[src/rtl/mem_stage.sv]
// Memory-access stage: issues word loads/stores over a req/ack bus, stalls upstream
// while an access is outstanding, and holds the MEM/WB pipeline register.
module mem_stage #(
  parameter int TIMEOUT = 255
) (
  input  logic        clk_i,
  input  logic        rst_i,
  input  logic        RegWrite_i,
  input  logic        MemToReg_i,
  input  logic        MemWrite_i,
  input  logic [31:0] ALUResult_i,
  input  logic [31:0] WriteData_i,
  input  logic [4:0]  WriteReg_i,
  output logic        mem_req_o,
  output logic        mem_we_o,
  output logic [31:0] mem_addr_o,
  output logic [31:0] mem_wdata_o,
  input  logic        mem_ack_i,
  input  logic [31:0] mem_rdata_i,
  output logic        stall_o,
  output logic        RegWrite_o,
  output logic        MemToReg_o,
  output logic [31:0] ReadData_o,
  output logic [31:0] ALUResult_o,
  output logic [4:0]  WriteReg_o,
  output logic        misalign_o,
  output logic        bus_err_o
);

  localparam int            CW     = (TIMEOUT < 1) ? 1 : $clog2(TIMEOUT + 1);
  localparam logic [CW-1:0] TO_VAL = CW'(TIMEOUT);

  typedef enum logic {S_IDLE, S_WAIT} state_t;

  state_t        r_state;
  state_t        w_state_nxt;
  logic [CW-1:0] r_cnt;
  logic          r_req;
  logic          r_we;
  logic [31:0]   r_addr;
  logic [31:0]   r_wdata;

  logic          r_regwrite;
  logic          r_memtoreg;
  logic [31:0]   r_readdata;
  logic [31:0]   r_aluresult;
  logic [4:0]    r_writereg;
  logic          r_misalign;
  logic          r_bus_err;

  logic          w_memop;
  logic          w_misaligned;
  logic          w_issue;
  logic          w_done;
  logic          w_tmo;
  logic          w_stall;

  assign w_memop      = MemToReg_i | MemWrite_i;
  assign w_misaligned = w_memop & (ALUResult_i[1:0] != 2'b00);

  always_ff @(posedge clk_i) begin
    if (rst_i) r_state <= S_IDLE;
    else       r_state <= w_state_nxt;
  end

  // Ack is checked before the timeout so a same-cycle ack completes normally.
  always_comb begin
    w_state_nxt = r_state;
    w_issue     = 1'b0;
    w_done      = 1'b0;
    w_tmo       = 1'b0;
    case (r_state)
      S_IDLE: begin
        if (w_memop && !w_misaligned) begin
          w_issue     = 1'b1;
          w_state_nxt = S_WAIT;
        end
      end
      S_WAIT: begin
        if (mem_ack_i) begin
          w_done      = 1'b1;
          w_state_nxt = S_IDLE;
        end else if (r_cnt == TO_VAL) begin
          w_tmo       = 1'b1;
          w_state_nxt = S_IDLE;
        end
      end
      default: w_state_nxt = S_IDLE;
    endcase
  end

  assign w_stall = w_memop & ~w_misaligned & ~w_done & ~w_tmo;

  // ---- Bus request register: address/data/direction frozen for all of WAIT ----
  always_ff @(posedge clk_i) begin
    if (rst_i) begin
      r_req   <= 1'b0;
      r_we    <= 1'b0;
      r_addr  <= '0;
      r_wdata <= '0;
      r_cnt   <= '0;
    end else if (w_issue) begin
      r_req   <= 1'b1;
      r_we    <= MemWrite_i;
      r_addr  <= ALUResult_i;
      r_wdata <= WriteData_i;
      r_cnt   <= '0;
    end else if (w_done || w_tmo) begin
      r_req   <= 1'b0;
    end else if (r_state == S_WAIT) begin
      r_cnt   <= r_cnt + CW'(1);
    end
  end

  // ---- MEM/WB register: bubble while stalled, faults squash the write-back ----
  always_ff @(posedge clk_i) begin
    if (rst_i) begin
      r_regwrite  <= 1'b0;
      r_memtoreg  <= 1'b0;
      r_aluresult <= '0;
      r_writereg  <= '0;
      r_misalign  <= 1'b0;
      r_bus_err   <= 1'b0;
    end else if (w_stall) begin
      r_regwrite  <= 1'b0;
      r_memtoreg  <= 1'b0;
      r_misalign  <= 1'b0;
      r_bus_err   <= 1'b0;
    end else begin
      r_regwrite  <= RegWrite_i & ~w_tmo & ~w_misaligned;
      r_memtoreg  <= MemToReg_i & ~w_tmo & ~w_misaligned;
      r_aluresult <= ALUResult_i;
      r_writereg  <= WriteReg_i;
      r_misalign  <= w_misaligned;
      r_bus_err   <= w_tmo;
    end
  end

  always_ff @(posedge clk_i) begin
    if (rst_i)               r_readdata <= '0;
    else if (w_done && !r_we) r_readdata <= mem_rdata_i;
  end

  assign mem_req_o   = r_req;
  assign mem_we_o    = r_we;
  assign mem_addr_o  = r_addr;
  assign mem_wdata_o = r_wdata;
  assign stall_o     = w_stall;
  assign RegWrite_o  = r_regwrite;
  assign MemToReg_o  = r_memtoreg;
  assign ReadData_o  = r_readdata;
  assign ALUResult_o = r_aluresult;
  assign WriteReg_o  = r_writereg;
  assign misalign_o  = r_misalign;
  assign bus_err_o   = r_bus_err;

endmodule

[config.mk]
export PLATFORM = asap7
export DESIGN_NAME = mem_stage
export DESIGN_NICKNAME = d
export VERILOG_FILES = /design/src/rtl/mem_stage.sv
export SDC_FILE = /design/constraint.sdc
export NUM_CORES = 1
export LEC_CHECK = 0
export ABC_AREA = 1
export BUFFER_PORTS_ARGS = -buffer_cell BUFx4_ASAP7_75t_R
export CAP_MARGIN = 20
export CORE_MARGIN = 0.5
export CORE_UTILIZATION = 30
export CORNER = BC
export DETAILED_ROUTE_END_ITERATION = 10
export GPL_TIMING_DRIVEN = 1
export PLACE_DENSITY = 0.53
export REMOVE_ABC_BUFFERS = 1
export SYNTH_ARGS = -nofsm -noshare
export SYNTH_HDL_FRONTEND = slang
export SYNTH_SLANG_ARGS = --single-unit
export TNS_END_PERCENT = 50
[constraint.sdc]
# times in ps, capacitances in fF
create_clock -name clk_i -period 260 [get_ports clk_i]
set_clock_uncertainty 15 [all_clocks]
set_input_delay 13 -clock clk_i [delete_from_list [all_inputs] [get_ports clk_i]]
set_output_delay 13 -clock clk_i [all_outputs]
set_load 3 [all_outputs]
==> results.ini, run 1 <==
[synth]
syn_area_um2 = 92.0
synth_seq_cells = 148
syn_inst = 712
synthDistinctLibCells = 23
synth_top_area_share_pct = 46.9
ys_seq_area_share_pct = 46.9
yosys.area.top_type = DFFHQNx1
synth.area.top_cells = DFFHQNx1 (47%), OA21x2 (14%), INVx1 (7.5%)
yosys_warnings = 1
syn_area_per_cell_um2 = 0.129

[pwr]
ir_drop_mv = 5.68
p_int_mw = 1.79
p_clk_share_pct = 37.7
switchingPower_mw = 0.618
netSwitchingFraction_pct = 25.6
power.leakage_nw = 102
p_per_area_nw_per_um2 = 15100
pwr-share-comb_pct = 23.5
seqPwrFrac_pct = 38.8

[final_layout]
layout_common_cells = BUFx2 (446), BUFx4 (246), INVx1 (155), DFFHQNx1 (147), OA21x2 (130)
nFillCells = 1630
n_antenna_cell = 0
final_nets = 1519
final_layout_size_suffix_gt1_share_pct = 66.5
area_growth_pct = 73.4
final_cells = 1551
layout_commonest_cell = BUFx2

[setup_path]
required_ps = 301
cp-endpoint = ALUResult_o[30]$_SDFFE_PP0N_
slowest_delay_ps = 43
r2r.worst_path.cells = 9
cp_slowest_cell = NOR3x1
reg2reg_to = ALUResult_o[30]$_SDFFE_PP0N_
startpoint = r_state$_SDFF_PP0_
path_common_cell = BUFx2
ff2ff_setup_slack_ps = 7
crit_chain = BUFx3 -> NOR2x2 -> INVx1 -> NOR3x1 -> BUFx6f -> OAI21x1 -> BUFx2 -> AOI21x1 -> BUFx2
worstPathArrival_ps = 295
critPathCaptureType = flip-flop
crit_path_max_fanout = 19
start_kind = flip-flop
timing.rr.start = r_state$_SDFF_PP0_
worstSetupPathType = reg -> reg

[floorplanning]
fp.dieW_um = 18.5
initial_core_util_pct = 30.5
die_area_um2 = 343
coreArea_um2 = 301
num_rows = 64
fp.dieH_um = 18.5
io_pins = 247

[sta]
setup_viol = 0
hold_viol = 0
slew_violations = 0
fin_crit_ps = 253
slew_headroom_pct = 52.0
timing.hold.ws_ps = 1.45
rsz0062_at_grt = false
clock.fmax_mhz = 3950
layout_setup_ws_ps = 6.58
tns_ps = 0
fin_crit_sh_pct = 97.5
worst_pin_slew_ps = 154

[cts]
cts-root-buf = BUFx4
cts_tree = built
clk_path_buf_depth = 2
clock_sinks = 148
htreeDepth = 4
clk_pin_slew_worst_paths_ps = 14
cts_buffers = 17
clk_latency_ps = 62

[outcome]
status = finished, final reports clean

[global_routing]
grt_pass1_vias = 7649
grt_max_degree = 48
grt_pass1_wl_um = 3690
overflow = 0
gr-usage-all-layers_pct = 8.42

[detailed_routing]
drt_first_pass_iters = 4
drtAntennaViolNets = 0
wl_per_cell_um = 1.62
num_vias = 8773
routed_wl_um = 2520
first_iter_violations = 144
via_per_inst = 5.66
drc = 0

[placement]
dp_cells = 1057
gp_congestion = 0.545
io_buffers = 246
place_ws_ps = 33.3
dp.final_hpwl_um = 1530

[worst_hold_path]
hp-class = in -> reg

[flow_run]
maxCapViolCount = 0

## power groups by stage
stage | clock network, mW | registers [mW] | logic, mW
6_report | 0.911 | 0.936 | 0.566
3_5_place_dp | 0 | 0.962 | 0.405
2_1_floorplan | 0 | 0.961 | 0.236
3_3_place_gp | 0 | 0.962 | 0.405
4_1_cts | 0.924 | 0.936 | 0.483
5_1_grt | 0.951 | 0.937 | 0.590
## critical path, delay by kind of cell (launching register included)
kind	cells	cell delay (ps)
buffers and inverters	5	103
AND/OR/NAND/NOR	2	57
AO/OA/AOI/OAI	2	20
flip-flops	1	42
## sequential cells by signal, indices dropped and copies added (netlist names)
signal and flops:
ALUResult_o 32, MemToReg_o 1, ReadData_o 32, RegWrite_o 1, WriteReg_o 5, bus_err_o 1
mem_addr_o 32, mem_req_o 1, mem_wdata_o 32, mem_we_o 1, misalign_o 1, r_cnt 8
r_state 1
## how the worst min path moves through the flow
| stage | start | end | slack, ps | cells after the start |
|---|---|---|---|---|
| final | rst_i | bus_err_o$_SDFF_PP0_ | 1 | 3 |
| after global routing | WriteData_i[9] | mem_wdata_o[9]$_SDFFE_PP0P_ | -0.1 | 6 |
| after CTS | mem_rdata_i[28] | ReadData_o[28]$_SDFFE_PP0P_ | -40 | 2 |
| after detailed placement | WriteReg_i[3] | WriteReg_o[3]$_SDFFE_PP0N_ | 17 | 3 |
| after global placement | WriteReg_i[4] | WriteReg_o[4]$_SDFFE_PP0N_ | 17 | 3 |
| after floorplan | rst_i | ALUResult_o[0]$_SDFFE_PP0N_ | -7 | 1 |
## what timing repair did
action	in CTS	in global routing
setup buffers	5	14
pin swaps	2	2
hold buffers	221	224
setup endpoints to repair	1	1
endpoints found under the hold margin	141	119
gates resized for setup	3	1
## area by class of cell
class                           instances  area, µm²  share of cell area, %
Tap cell                              128       3.73                   2.34
Timing Repair Buffer                  728       61.5                   38.5
Clock buffer                           22       4.78                   3.00
Multi-Input combinational cell        360       38.5                   24.2
Sequential cell                       148       43.2                   27.1
Clock inverter                          8      0.933                  0.585
Inverter                              157       6.90                   4.32
## cell usage after synthesis
cell type,number
AND2x2,2
AND3x1,4
AO21x1,2
AO31x2,1
AOI211x1,2
AOI21x1,43
BUFx2,42
BUFx3,2
BUFx4f,1
BUFx6f,2
DFFHQNx1,148
INVx1,157
NAND2x1,71
NAND2x2,13
NAND3x1,1
NAND3x2,1
NOR2x1,16
NOR2x2,2
NOR3x1,1
OA211x2,32
OA21x2,130
OAI21x1,37
XOR2x2,2
## cells by family after synthesis
group	Yosys count	share of synthesized area (%)
buffers and inverters	204	11.4
DFF	148	46.9
and+or+nand+nor	111	11.9
AOI/OAI and AO/OA	247	29.4
xor gates and xnor gates	2	0.349
## stage by stage
| step | util, % | instance area, µm² | total power [mW] |
|---|---|---|---|
| after CTS | 47.1 | 142 | 2.34 |
| after global placement | 39.7 | 120 | 1.37 |
| final | 52.9 | 160 | 2.41 |
| after global routing | 52.9 | 160 | 2.48 |
| after floorplan | - | 88.4 | 1.20 |
| after detailed placement | 39.7 | 120 | 1.37 |
## metal layers
metal	GRT usage [%]	vias up	share of wire [%]	wire length, µm
M7	0	-	0	0
M6	0	0	0	0
M5	2.26	0	3.3	84
M4	3.28	148	8.5	215
M3	16.7	462	49	1240
M2	18.8	4534	39	976
M1	-	3629	-	-
(Power assumes the default switching activity.)
==> inputs of run 2 (changes only) <==
CORE_UTILIZATION = 41   (was 30)
CTS_BUF_LIST = BUFx8_ASAP7_75t_R   (was not set)
CTS_CLUSTER_SIZE = 12   (was not set)
PLACE_DENSITY = 0.68   (was 0.53)
==> run 2 against run 1 <==
  * Sequential share of layout area grew 2.7 points
  * Non-clock buffer count decreased by 178
  * Flip-flop and latch count is the same
  * Via count decreased by 8.7%
  * Worst setup slack improved by 0.57 ps
  * Sequential power about the same
==> results.ini, run 2 (synthesis results as in run 1) <==
[cts]
clk_path_buf_depth = 2  ; unchanged
cts-root-buf = BUFx8
clk_pin_slew_worst_paths_ps = 14  ; about the same
cts_tree = built
clk_latency_ps = 48  ; -14 ps
htreeDepth = 4  ; unchanged
clock_sinks = 148  ; unchanged
cts_buffers = 17  ; unchanged

[final_layout]
layout_common_cells = BUFx2 (284), BUFx4 (246), INVx1 (156), DFFHQNx1 (147), OA21x2 (130)
n_antenna_cell = 0  ; unchanged
final_nets = 1341  ; -12%
final_layout_size_suffix_gt1_share_pct = 61.7  ; -4.8 points
layout_commonest_cell = BUFx2
fin_area_um2 = 145  ; -9.1%
area_growth_pct = 57.7

[detailed_routing]
drtAntennaViolNets = 0  ; unchanged
first_iter_violations = 126  ; -13%
num_vias = 8013  ; -8.7%
drt_first_pass_iters = 4  ; unchanged
wl_per_cell_um = 1.63  ; +0.58%
drc = 0  ; unchanged
routed_wl_um = 2210  ; -12%
via_per_inst = 5.90  ; +4.4%

[global_routing]
gr-usage-all-layers_pct = 10.4  ; +2.0 points
grt_pass1_wl_um = 3530  ; -4.4%
m3_usage_pct = 21.2  ; +4.5 points
grt_max_degree = 51  ; +6.3%
gr-usage-m2_pct = 23.5  ; +4.7 points
overflow = 0  ; unchanged
use_m4_pct = 3.13  ; -0.14 points
grt_pass1_vias = 7617  ; -0.42%
grt-busiest-layer = M2

[worst_hold_path]
worstHoldStart = WriteReg_i[2]
hp-class = in -> reg
hold_depth = 6  ; +3
min_delay_worst_endpoint = WriteReg_o[2]$_SDFFE_PP0N_

[setup_path]
cp_slowest_cell = DFFHQNx1
critical-path-top-delay-family = simple AND/OR/NAND/NOR gates
worstPathArrival_ps = 225  ; -70 ps
timing.rr.start = r_state$_SDFF_PP0_
crit_path_max_fanout = 13  ; -6
start_kind = flip-flop
path_common_cell = NOR2x2
worstSetupPathType = reg -> out
r2r.worst_path.cells = 8  ; -1
reg2reg_to = WriteReg_o[3]$_SDFFE_PP0N_
required_ps = 232  ; -69 ps
critPathCaptureType = output pin
path_buf_inv = 2  ; -3
slowest_delay_ps = 45  ; +3 ps
crit_chain = NOR2x2 -> NAND2x2 -> NOR2x2 -> AOI21x1 -> BUFx6f -> BUFx4
ff2ff_setup_slack_ps = 24  ; +17 ps

[sta]
slew_headroom_pct = 49.7  ; -2.3 points
rsz0062_at_grt = false
setup_viol = 0  ; unchanged
hold_viol = 0  ; unchanged
worst_pin_slew_ps = 161  ; +7.20 ps
fin_crit_ps = 253  ; -0.573 ps
clock.fmax_mhz = 3950  ; +0.23%
slew_violations = 0  ; unchanged
fin_crit_sh_pct = 97.2  ; -0.22 points

[placement]
io_buffers = 246  ; unchanged
gp_congestion = 0.539  ; -1.1%
dp.final_hpwl_um = 1400  ; -8.5%
placed_cell_area_um2 = 119  ; -0.49%

[floorplanning]
die_area_um2 = 255  ; -25%
num_rows = 55  ; -14%
fp.dieH_um = 16.0  ; -14%
io_pins = 247  ; unchanged
initial_core_util_pct = 41.6  ; +11 points
fp.dieW_um = 16.0  ; -14%
coreArea_um2 = 221  ; -27%

[pwr]
ir_drop_mv = 4.44  ; -22%
power.leakage_nw = 91.3  ; -10%
fin_total_pwr_mw = 2.16  ; -10%
p_per_area_nw_per_um2 = 14900  ; -1.4%

[flow_run]
maxCapViolCount = 0  ; unchanged

[outcome]
status = finished, final reports clean

run 2: cell count changes in the layout (fill, tap and decap cells not counted), moves of 4 or more:
cell	before	now
BUFx3	26	10
BUFx10	17	0
BUFx2	446	284
BUFx8	0	19
INVx4	0	4
run 2: through the flow:
step / setup slack, ps / hold slack (ps) / TNS [ps] / utilization [%] / std cells
global route: 0.157 / 0.0956 / 0 / 65.6 / 1357
CTS: 2.45 / -21.7 / 0 / 63.2 / 1288
detailed placement: 47.9 / 17.0 / 0 / 53.8 / 1039
global placement: 48.4 / 16.9 / 0 / 53.8 / 1039
floorplan: -161 / -7.27 / -15132 / - / 665
finish: 7.15 / 1.78 / 0 / 65.6 / 1357
run 2: worst max-delay path by stage:
| stage | startpoint | end | slack [ps] | cells past startpoint |
|---|---|---|---|---|
| floorplan | r_state$_SDFF_PP0_ | mem_addr_o[10]$_SDFFE_PP0P_ | -161 | 3 |
| global placement | r_cnt[0]$_SDFFE_PP0P_ | r_cnt[5]$_SDFFE_PP0P_ | 48 | 8 |
| detailed placement | r_cnt[0]$_SDFFE_PP0P_ | r_cnt[4]$_SDFFE_PP0P_ | 48 | 8 |
| CTS | r_cnt[0]$_SDFFE_PP0P_ | stall_o | 2 | 6 |
| global route | r_cnt[0]$_SDFFE_PP0P_ | stall_o | 0.2 | 6 |
| finish | r_cnt[0]$_SDFFE_PP0P_ | stall_o | 7 | 6 |
run 2: worst min-delay path, stage by stage:
cell and delay [ps]:
BUFx2 10, BUFx4 17, BUFx2 13, OAI21x1 4, BUFx2 12, AOI21x1 7
run 2: routing by layer:
layer | vias to the layer above | part of all wire (%) | routed length (µm)
M2 | 4155 | 39 | 871
M4 | 151 | 7.5 | 165
M1 | 3274 | - | -
M5 | 0 | 3.7 | 82
M3 | 433 | 49 | 1090
M6 | 0 | 0 | 0
M7 | - | 0 | 0
run 2: area by class of cell:
type / count / area, µm²
clock buffer: 19 / 3.32
clock inverter: 13 / 1.82
fill: 1103 / 76.2
inverter: 157 / 6.90
multi-input combinational: 360 / 38.5
sequential: 148 / 43.2
tap: 110 / 3.21
timing repair buffer: 550 / 48.1
run 2: power by group:
group	internal, mW	total (mW)	switching (mW)
Clock	0.362	0.729	0.367
Sequential	0.918	0.936	0.0176
Combinational	0.285	0.498	0.213
run 2: what timing repair did:
| action | in CTS | in global routing |
|---|---|---|
| setup buffers | 1 | 1 |
| gates cloned | 0 | 0 |
| endpoints found under the setup margin | 1 | 1 |
| gates resized for setup | 0 | 2 |
| hold endpoints to repair | 138 | 37 |
| hold buffers | 216 | 68 |
==> inputs of run 3 (changes only) <==
ABC_AREA = not set   (was 1)
CAP_MARGIN = not set   (was 20)
HOLD_SLACK_MARGIN = 15.0   (was not set)
==> run 3 against run 2 <==
  * Synthesized area fell by 1.5%
  * Combinational power rose by 4%
  * Wire length rose by 12%
  * Maximum frequency fell by 0.45%
  * Sequential share of layout area fell by 0.74 points
  * First-iteration DRC count rose by 71%
==> results.ini, run 3 <==
[outcome]
status = finished, final reports clean

[floorplanning]
coreArea_um2 = 216  ; -2.5%
fp.dieH_um = 15.9  ; -0.68%
io_pins = 247  ; unchanged
die_area_um2 = 252  ; -1.4%
num_rows = 54  ; -1.8%
fp.dieW_um = 15.9  ; -0.68%
initial_core_util_pct = 42.0  ; +0.46 points

[final_layout]
final_cells = 1425  ; +5.0%
fin_area_um2 = 149  ; +2.5%
utilization_pct = 69.0  ; +3.4 points
n_antenna_cell = 0  ; unchanged
final_nets = 1411  ; +5.2%
nFillCells = 990  ; -10%
layout_common_cells = BUFx2 (385), BUFx4 (246), INVx1 (180), DFFHQNx1 (148), OA211x2 (137)
final_layout_size_suffix_gt1_share_pct = 65.2  ; +3.6 points
area_growth_pct = 64.1
layout_commonest_cell = BUFx2

[sta]
tns_ps = 0  ; unchanged
fin_crit_ps = 254  ; +1.14 ps
slew_headroom_pct = 68.8  ; +19 points
timing.hold.ws_ps = 17.2  ; +15.4 ps
hold_viol = 0  ; unchanged
fin_crit_sh_pct = 97.7  ; +0.44 points
slew_violations = 0  ; unchanged
setup_viol = 0  ; unchanged
clock.fmax_mhz = 3940  ; -0.45%
worst_pin_slew_ps = 99.9  ; -61.0 ps
layout_setup_ws_ps = 6.01  ; -1.14 ps
rsz0062_at_grt = false

[detailed_routing]
drt_first_pass_iters = 4  ; unchanged
wl_per_cell_um = 1.74  ; +6.6%
drtAntennaViolNets = 0  ; unchanged
via_per_inst = 6.04  ; +2.3%
wl_m3_um = 1180  ; +7.6%
wl_m2_um = 919  ; +5.5%
m4_length_um = 321  ; +95%
routed_wl_um = 2480  ; +12%
drc = 0  ; unchanged
num_vias = 8609  ; +7.4%
first_iter_violations = 216  ; +71%

[cts]
clk_latency_ps = 47  ; about the same
htreeDepth = 4  ; unchanged
clock_sinks = 148  ; unchanged
clk_path_buf_depth = 2  ; unchanged
cts_tree = built
cts_buffers = 17  ; unchanged
clk_pin_slew_worst_paths_ps = 14  ; about the same
cts-root-buf = BUFx8

[synth]
ys_seq_area_share_pct = 47.6  ; +0.69 points
yosys_warnings = 1  ; unchanged
yosys-top-cells-count = INVx1 (180), DFFHQNx1 (148), OA211x2 (137), NAND2x1 (64), BUFx2 (48)
synth_top_area_share_pct = 47.6  ; +0.69 points
syn_area_per_cell_um2 = 0.131  ; +1.2%
yosys.cell_count.top_type = INVx1
syn_area_um2 = 90.7  ; -1.5%
synth_seq_cells = 148  ; unchanged
syn_inst = 693  ; -2.7%
synth.area.top_cells = DFFHQNx1 (48%), OA211x2 (18%), INVx1 (8.7%)
yosys.area.top_type = DFFHQNx1
ys_dominant_reg_cell = DFFHQNx1
synthArstFlopShare_pct = 0  ; unchanged
synthDistinctLibCells = 26  ; +13%

[setup_path]
slowest_delay_ps = 53  ; +8 ps
crit_chain = INVx1 -> OR4x1 -> BUFx6f -> OA211x2 -> BUFx2 -> AOI211x1 -> BUFx2
path_common_cell = BUFx2
required_ps = 285  ; +53 ps
worstPathArrival_ps = 279  ; +54 ps
worstSetupPathType = reg -> reg
path_buf_inv = 4  ; +2
critical-path-top-delay-family = buffers and inverters
critPathCaptureType = flip-flop
start_kind = flip-flop
crit_path_max_fanout = 53  ; +40
cp_slowest_cell = DFFHQNx1

[global_routing]
grt_pass1_vias = 7312  ; -4.0%
gr-usage-all-layers_pct = 10.6  ; +0.19 points
grt_pass1_wl_um = 3460  ; -2.1%
grt_max_degree = 54  ; +5.9%
overflow = 0  ; unchanged

[pwr]
fin_total_pwr_mw = 2.18  ; +0.89%
power.leakage_nw = 93.9  ; +2.8%
ir_drop_mv = 5.45  ; +23%
p_per_area_nw_per_um2 = 14700  ; -1.6%

[worst_hold_path]
hp-class = in -> reg

[placement]
io_buffers = 246  ; unchanged
dp_cells = 1008  ; -3.0%
placed_cell_area_um2 = 116  ; -2.5%
dp.final_hpwl_um = 1370  ; -2.2%
gp_congestion = 0.567  ; +5.2%
place_ws_ps = 40.8  ; -7.07 ps

[flow_run]
maxCapViolCount = 0  ; unchanged

-- run 3: changes by cell type in the layout (fill, tap and decap cells not counted), moves of 9 or more --
cell and change:
AOI211x1 +34, AOI21x1 -42, BUFx2 +101, INVx1 +24, NAND2x2 -13, NOR2x1 -9
OA211x2 +105, OA21x2 -127, OAI21x1 -31, OR2x2 +33
-- run 3: cells by family after synthesis --
family | synth area share (%)
AOI/OAI and AO/OA | 26.2
DFF | 47.6
buffers and inverters | 13.8
and+or+nand+nor | 12.3
xor gates and xnor gates | 0.177
-- run 3: layer usage --
| layer | GRT usage (%) | vias up | share of wire [%] |
|---|---|---|---|
| M7 | 0 | - | 0 |
| M1 | - | 3466 | - |
| M2 | 24.9 | 4467 | 37 |
| M6 | 0 | 0 | 0 |
| M3 | 19.9 | 578 | 47 |
| M4 | 5.04 | 98 | 13 |
| M5 | 2.30 | 0 | 2.5 |
-- run 3: worst paths after layout --
path | startpoint | to | slack (ps) | cells past startpoint
worst max-delay path | r_state$_SDFF_PP0_ | WriteReg_o[0]$_SDFFE_PP0N_ | 6 | 7
worst min-delay path | WriteData_i[28] | mem_wdata_o[28]$_SDFFE_PP0P_ | 17 | 5
worst max register to register | r_state$_SDFF_PP0_ | WriteReg_o[0]$_SDFFE_PP0N_ | 6 | 7
worst min register to register | mem_addr_o[0]$_SDFFE_PP0P_ | mem_addr_o[0]$_SDFFE_PP0P_ | 26 | 2
-- run 3: layout make-up --
cell class / instances / area, µm² / share of cell area [%]
Clock buffer: 18 / 3.15 / 2.12
Clock inverter: 14 / 1.49 / 1.00
Inverter: 181 / 7.95 / 5.34
Multi-Input combinational cell: 311 / 35.1 / 23.6
Sequential cell: 148 / 43.2 / 29.0
Tap cell: 108 / 3.15 / 2.12
Timing Repair Buffer: 645 / 54.8 / 36.8
-- run 3: report_power, final --
part / total, mW / leakage, nW / internal, mW / switching, mW
clock network: 0.715 / 3.71 / 0.347 / 0.368
registers: 0.951 / 24.0 / 0.924 / 0.0264
logic: 0.517 / 66.1 / 0.307 / 0.210
total: 2.18 / 93.9 / 1.58 / 0.604
-- run 3: worst min-delay path: cells and delay by family --
kind                   cells  cell delay (ps)
and+or+nand+nor            1               15
buffers and inverters      3               40
AOI/OAI and AO/OA          1               23
-- run 3: repair_timing --
item | 4_1_cts | 5_1_grt
resized for setup | 0 | 1
hold buffers | 212 | 173
hold endpoints to repair | 146 | 96
setup endpoints to repair | 0 | 1
setup buffers | 0 | 0
